===== config.mk =====
export PLATFORM = asap7
export DESIGN_NAME = if_stage
export DESIGN_NICKNAME = d
export VERILOG_FILES = /design/src/rtl/if_stage.sv
export SDC_FILE = /design/constraint.sdc
export NUM_CORES = 1
export LEC_CHECK = 0
export BUFFER_PORTS_ARGS = -buffer_cell BUFx4_ASAP7_75t_R
export CAP_MARGIN = 15
export CORE_MARGIN = 0.75
export CORE_UTILIZATION = 45
export CORNER = TC
export CTS_BUF_LIST = BUFx4_ASAP7_75t_R BUFx8_ASAP7_75t_R
export DETAILED_ROUTE_END_ITERATION = 6
export GPL_TIMING_DRIVEN = 0
export PLACE_DENSITY = 0.72
export SLEW_MARGIN = 20
export SYNTH_ARGS = -nofsm -noshare
export SYNTH_HDL_FRONTEND = slang
export SYNTH_SLANG_ARGS = --single-unit

===== constraint.sdc =====
# times in ps, capacitances in fF
create_clock -name clk -period 370 [get_ports clk]
set_input_delay 74 -clock clk [delete_from_list [all_inputs] [get_ports clk]]
set_output_delay 74 -clock clk [all_outputs]
set_load 0.5 [all_outputs]

===== src/rtl/if_stage.sv =====
// Instruction-fetch stage: owns the fetch PC, issues aligned i-cache requests and
// turns each live cache response into one fetch packet for the decoder.
`ifndef EXP_ADEF
`define EXP_ADEF 7'h08
`endif
`ifndef INST_NOP
`define INST_NOP 32'h03400000
`endif

module if_stage #(
    parameter logic [31:0] RESET_PC = 32'h1c000000
) (
    input  logic        clk,
    input  logic        rst,
    input  logic        flush,
    input  logic [31:0] flush_pc,
    input  logic        set_pc,
    input  logic [31:0] set_pc_target,
    input  logic        id_full,
    input  logic [31:0] bp_pc_next,
    input  logic        bp_first_jmp,
    input  logic [1:0]  bp_unknown,
    output logic        req_valid,
    output logic [31:0] req_addr,
    input  logic        req_ready,
    input  logic        resp_valid,
    input  logic [63:0] resp_data,
    output logic        out_valid,
    output logic [31:0] out_inst0,
    output logic [31:0] out_inst1,
    output logic [31:0] out_pc,
    output logic [31:0] out_pc_next,
    output logic        out_first_jmp,
    output logic [1:0]  out_unknown,
    output logic [6:0]  out_exception
);

    localparam logic [1:0] S_REQ     = 2'd0;
    localparam logic [1:0] S_WAIT    = 2'd1;
    localparam logic [1:0] S_PRESENT = 2'd2;

    logic [1:0]  state;
    logic [31:0] pc;
    // discard marks a request still in flight whose response belongs to a stale path
    logic        discard;

    logic [31:0] pkt_pc;
    logic [31:0] pkt_pc_next;
    logic        pkt_first_jmp;
    logic [1:0]  pkt_unknown;
    logic [6:0]  pkt_exception;
    logic [31:0] inst0_q;
    logic [31:0] inst1_q;

    logic        aligned;
    logic        accept;
    logic        resp_live;
    logic        have_pkt;
    logic        present;
    logic [31:0] consume_pc;

    always_comb begin
        aligned    = (pc[1:0] == 2'b00);
        req_valid  = ~rst & (state == S_REQ) & ~discard & aligned;
        accept     = req_valid & req_ready;
        resp_live  = (state == S_WAIT) & resp_valid & ~discard;
        have_pkt   = resp_live | (state == S_PRESENT);
        present    = ~rst & ~flush & ~id_full & have_pkt;
        consume_pc = set_pc ? set_pc_target : pkt_pc_next;
    end

    assign req_addr      = {pc[31:3], 3'b000};
    assign out_valid     = present;
    assign out_inst0     = (state == S_WAIT) ? resp_data[31:0]  : inst0_q;
    assign out_inst1     = (state == S_WAIT) ? resp_data[63:32] : inst1_q;
    assign out_pc        = pkt_pc;
    assign out_pc_next   = pkt_pc_next;
    assign out_first_jmp = pkt_first_jmp;
    assign out_unknown   = pkt_unknown;
    assign out_exception = pkt_exception;

    always_ff @(posedge clk) begin
        if (rst) begin
            pc            <= RESET_PC;
            state         <= S_REQ;
            discard       <= (discard | (state == S_WAIT)) & ~resp_valid;
            pkt_pc        <= '0;
            pkt_pc_next   <= '0;
            pkt_first_jmp <= 1'b0;
            pkt_unknown   <= '0;
            pkt_exception <= '0;
            inst0_q       <= '0;
            inst1_q       <= '0;
        end else begin
            if (discard & resp_valid)
                discard <= 1'b0;

            if (flush) begin
                pc    <= flush_pc;
                state <= S_REQ;
                // any request still owed a response after this edge becomes stale
                discard <= ((discard | (state == S_WAIT)) & ~resp_valid) | accept;
            end else begin
                case (state)
                    S_REQ: begin
                        if (!discard) begin
                            if (!aligned) begin
                                pkt_pc        <= pc;
                                pkt_pc_next   <= pc;
                                pkt_first_jmp <= 1'b0;
                                pkt_unknown   <= '0;
                                pkt_exception <= `EXP_ADEF;
                                inst0_q       <= `INST_NOP;
                                inst1_q       <= `INST_NOP;
                                state         <= S_PRESENT;
                            end else if (accept) begin
                                pkt_pc        <= pc;
                                pkt_pc_next   <= bp_pc_next;
                                pkt_first_jmp <= bp_first_jmp;
                                pkt_unknown   <= bp_unknown;
                                pkt_exception <= '0;
                                state         <= S_WAIT;
                            end
                        end
                    end
                    S_WAIT: begin
                        if (resp_valid) begin
                            if (discard) begin
                                state <= S_REQ;
                            end else if (present) begin
                                pc    <= consume_pc;
                                state <= S_REQ;
                            end else begin
                                inst0_q <= resp_data[31:0];
                                inst1_q <= resp_data[63:32];
                                state   <= S_PRESENT;
                            end
                        end
                    end
                    S_PRESENT: begin
                        if (present) begin
                            pc    <= consume_pc;
                            state <= S_REQ;
                        end
                    end
                    default: state <= S_REQ;
                endcase
            end
        end
    end

endmodule


==> flow_metrics.py <==
metrics = {
    "clock_network": {
        "cts_made_buffers": 17,
        "clock_path_buffers": 2,
        "cts-hold-fix-buffers": 0,
        "cts_tree": "done",
        "cts.htree.levels": 4,
        "cts_root_buf": "BUFx4",
        "path_clk_slew_ps": 19,
        "cts_num_sinks": 167,
        "insertion_delay_ps": 81,
    },
    "power_and_ir_drop": {
        "p_leak_nw": 196,
        "pwr_density_cell_mw_per_mm2": 7620,
        "peakVddDrop_v": 0.00326,
    },
    "logic_synthesis": {
        "synth_cell_types": 32,
        "synthCells": 1165,
        "synth_area_um2": 141,
        "synth-seq-area-share_pct": 34.5,
        "ys_ff_latch": 167,
        "syn_avg_cell_area_um2": 0.121,
        "synth_top_cell_by_area": "DFFHQNx1",
        "ys_warn_count": 1,
        "yosysTopAreaCellShare_pct": 34.5,
        "yosys-top-cells-area": "DFFHQNx1 (35%), NAND2x1 (9.7%), OA211x2 (7.9%)",
    },
    "routing": {
        "num_vias": 12400,
        "viasPerCell": 7.36,
        "wire_per_inst_um": 2.44,
        "drc_errors": 0,
        "drt_iter0_drc": 211,
        "ant_nets": 0,
        "dr.pass1.iters": 4,
        "routed_wl_um": 4110,
    },
    "cells_and_area": {
        "n_antenna_cell": 0,
        "final_cell_mix": "BUFx4 (322), DFFHQNx1 (167), NAND2x1 (140), INVx1 (135), AO21x1 (109)",
        "drive_gt1_share_pct": 43.6,
        "final_common_cell": "BUFx4",
        "fillerInstances": 1714,
        "fin_nets": 1706,
        "synthToLayoutAreaGrowth_pct": 33.5,
        "stdcell_count": 1679,
        "design_area_um2": 188,
    },
    "placement": {
        "dp_cells": 1633,
        "hpwl_um": 3170,
        "place_area_um2": 179,
        "portBuffers": 330,
        "gp_congestion": 0.580,
    },
    "min_path": {
        "hp-class": "in2reg",
        "hold_path_end": "discard",
        "min_path_cells": 2,
        "hp-start": "resp_valid",
    },
    "floorplanning": {
        "fp-row-count": 65,
        "pin_count": 342,
        "start_util_pct": 45.5,
        "die-area_um2": 369,
        "die_w_um": 19.2,
        "core_area_um2": 310,
        "die_y_um": 19.2,
    },
    "global_route": {
        "grt_usage_pct": 13.2,
        "grt_pass1_wl_um": 6110,
        "grt_pass1_vias": 11500,
        "grt_overflow": 0,
        "grt_max_degree": 17,
    },
    "timing": {
        "tightestPinTransition_ps": 74.1,
        "min_period_ps": 374,
        "timing.fmax_ghz": 2.68,
        "timing.hold.ws_ps": 9.63,
        "grt_setup_unrepaired": "true",
        "period_share_pct": 101,
        "timing_hold_violations_final": 0,
        "setup_ws_ps": -3.81,
        "clock_skew_ps": 5.45,
        "setup_viol": 16,
        "drv_slew": 0,
        "slew_headroom_pct": 76.8,
    },
    "worst_setup_path": {
        "crit_family": "buffers and inverters",
        "worst-path-buf-inv": 5,
        "crit_top_cell": "BUFx6f",
        "r2r-end": "out_pc[26]",
        "max_stage_delay_ps": 56,
        "reg2reg_slack_ps": 37,
        "start_kind": "register",
        "critical_path_class": "reg2out",
        "worst-endpoint-required_ps": 296,
        "crit_fanout": 10,
        "crit_chain": "BUFx6f > INVx5 > AND2x4 > BUFx12f > BUFx6f > NAND2x1 > OAI21x1 > BUFx4",
        "rr_startpoint": "state[0]",
        "r2r_cells": 9,
        "critPathCaptureType": "primary output",
        "critPathArrivalTime_ps": 300,
        "cp_slowest_cell": "DFFHQNx1",
    },
    "flow_run": {
        "cap_violations": 0,
    },
    "run_status": {
        "violations": "negative setup slack",
        "outcome": "finished, violations left",
    },
}
-- metrics by stage --
step	setup TNS (ps)	setup WS (ps)	utilization [%]	power [W]
floorplan	0	61.0	-	0.000869
global placement	0	0.838	57.7	0.00103
detailed placement	0	0.195	57.7	0.00103
CTS	-73.4	-3.58	59.9	0.00143
global route	-433	-15.3	60.7	0.00147
finish	-16.5	-3.81	60.7	0.00143
-- power by group --
group	switching, W	internal (W)
Combinational	0.000188	0.000218
Clock	0.000227	0.000186
Sequential	0.0000286	0.000587
Total	0.000443	0.000991
-- cell families (layout without fill, tap and decap cells) --
group	after synthesis	after routing	share of synthesized area [%]
AOI/OAI and AO/OA	363	363	29.3
and+or+nand+nor	345	345	23.0
buffers and inverters	289	665	13.2
DFF	167	167	34.5
other	1	9	0.0310
-- worst max-delay path by stage --
stage	startpoint	end	slack, ps	cells after the start
floorplan	state[0]	out_inst0[10]	61	8
global placement	state[0]	out_inst1[5]	0.8	9
detailed placement	state[0]	out_inst1[5]	0.2	9
CTS	state[0]	out_inst1[13]	-4	8
global route	state[0]	out_inst1[5]	-15	8
finish	state[0]	out_inst1[5]	-4	8
-- metal layers --
metal	vias to the layer above	track usage, %	wire length [µm]
M1	4688	-	-
M2	6543	30.3	1510
M3	897	25.4	1890
M4	229	4.19	481
M5	0	4.70	231
M6	0	0	0
M7	-	0	0
-- Yosys cell counts, drive strengths merged --
master,number
AND2,8
OR3,29
AND5,59
OAI22,1
AO32,6
NAND2,158
TIELO,1
OR2,2
OR4,5
DFFHQN,167
AND3,9
OA21,6
OA211,95
AND4,1
NAND3,1
AO21,123
INV,138
AOI21,33
BUF,151
OAI21,59
NOR2,73
AOI211,40
-- flip-flops by register name, indices dropped and copies added, names as in the netlist --
signal and cells:
discard 1, inst0_q 32, inst1_q 32, out_exception 1, out_first_jmp 1, out_pc 32, out_pc_next 32, out_unknown 2
pc 32, state 2
-- cell type report --
class / count / area (µm²) / share of cell area [%]
multi-input combinational: 708 / 74.7 / 39.7
sequential: 167 / 48.7 / 25.9
timing repair buffer: 346 / 35.5 / 18.8
buffer: 149 / 13.6 / 7.24
inverter: 138 / 6.14 / 3.26
tap: 130 / 3.79 / 2.01
clock buffer: 19 / 3.18 / 1.69
clock inverter: 13 / 2.20 / 1.17
tie: 9 / 0.394 / 0.209
-- what timing repair did --
action                                  in CTS  in global routing
cloned                                       0                  2
endpoints found under the setup margin      63                 57
setup buffers                                4                 10
pin swaps                                    0                  3
resized for setup                           41                 42
(Power assumes the default switching activity.)
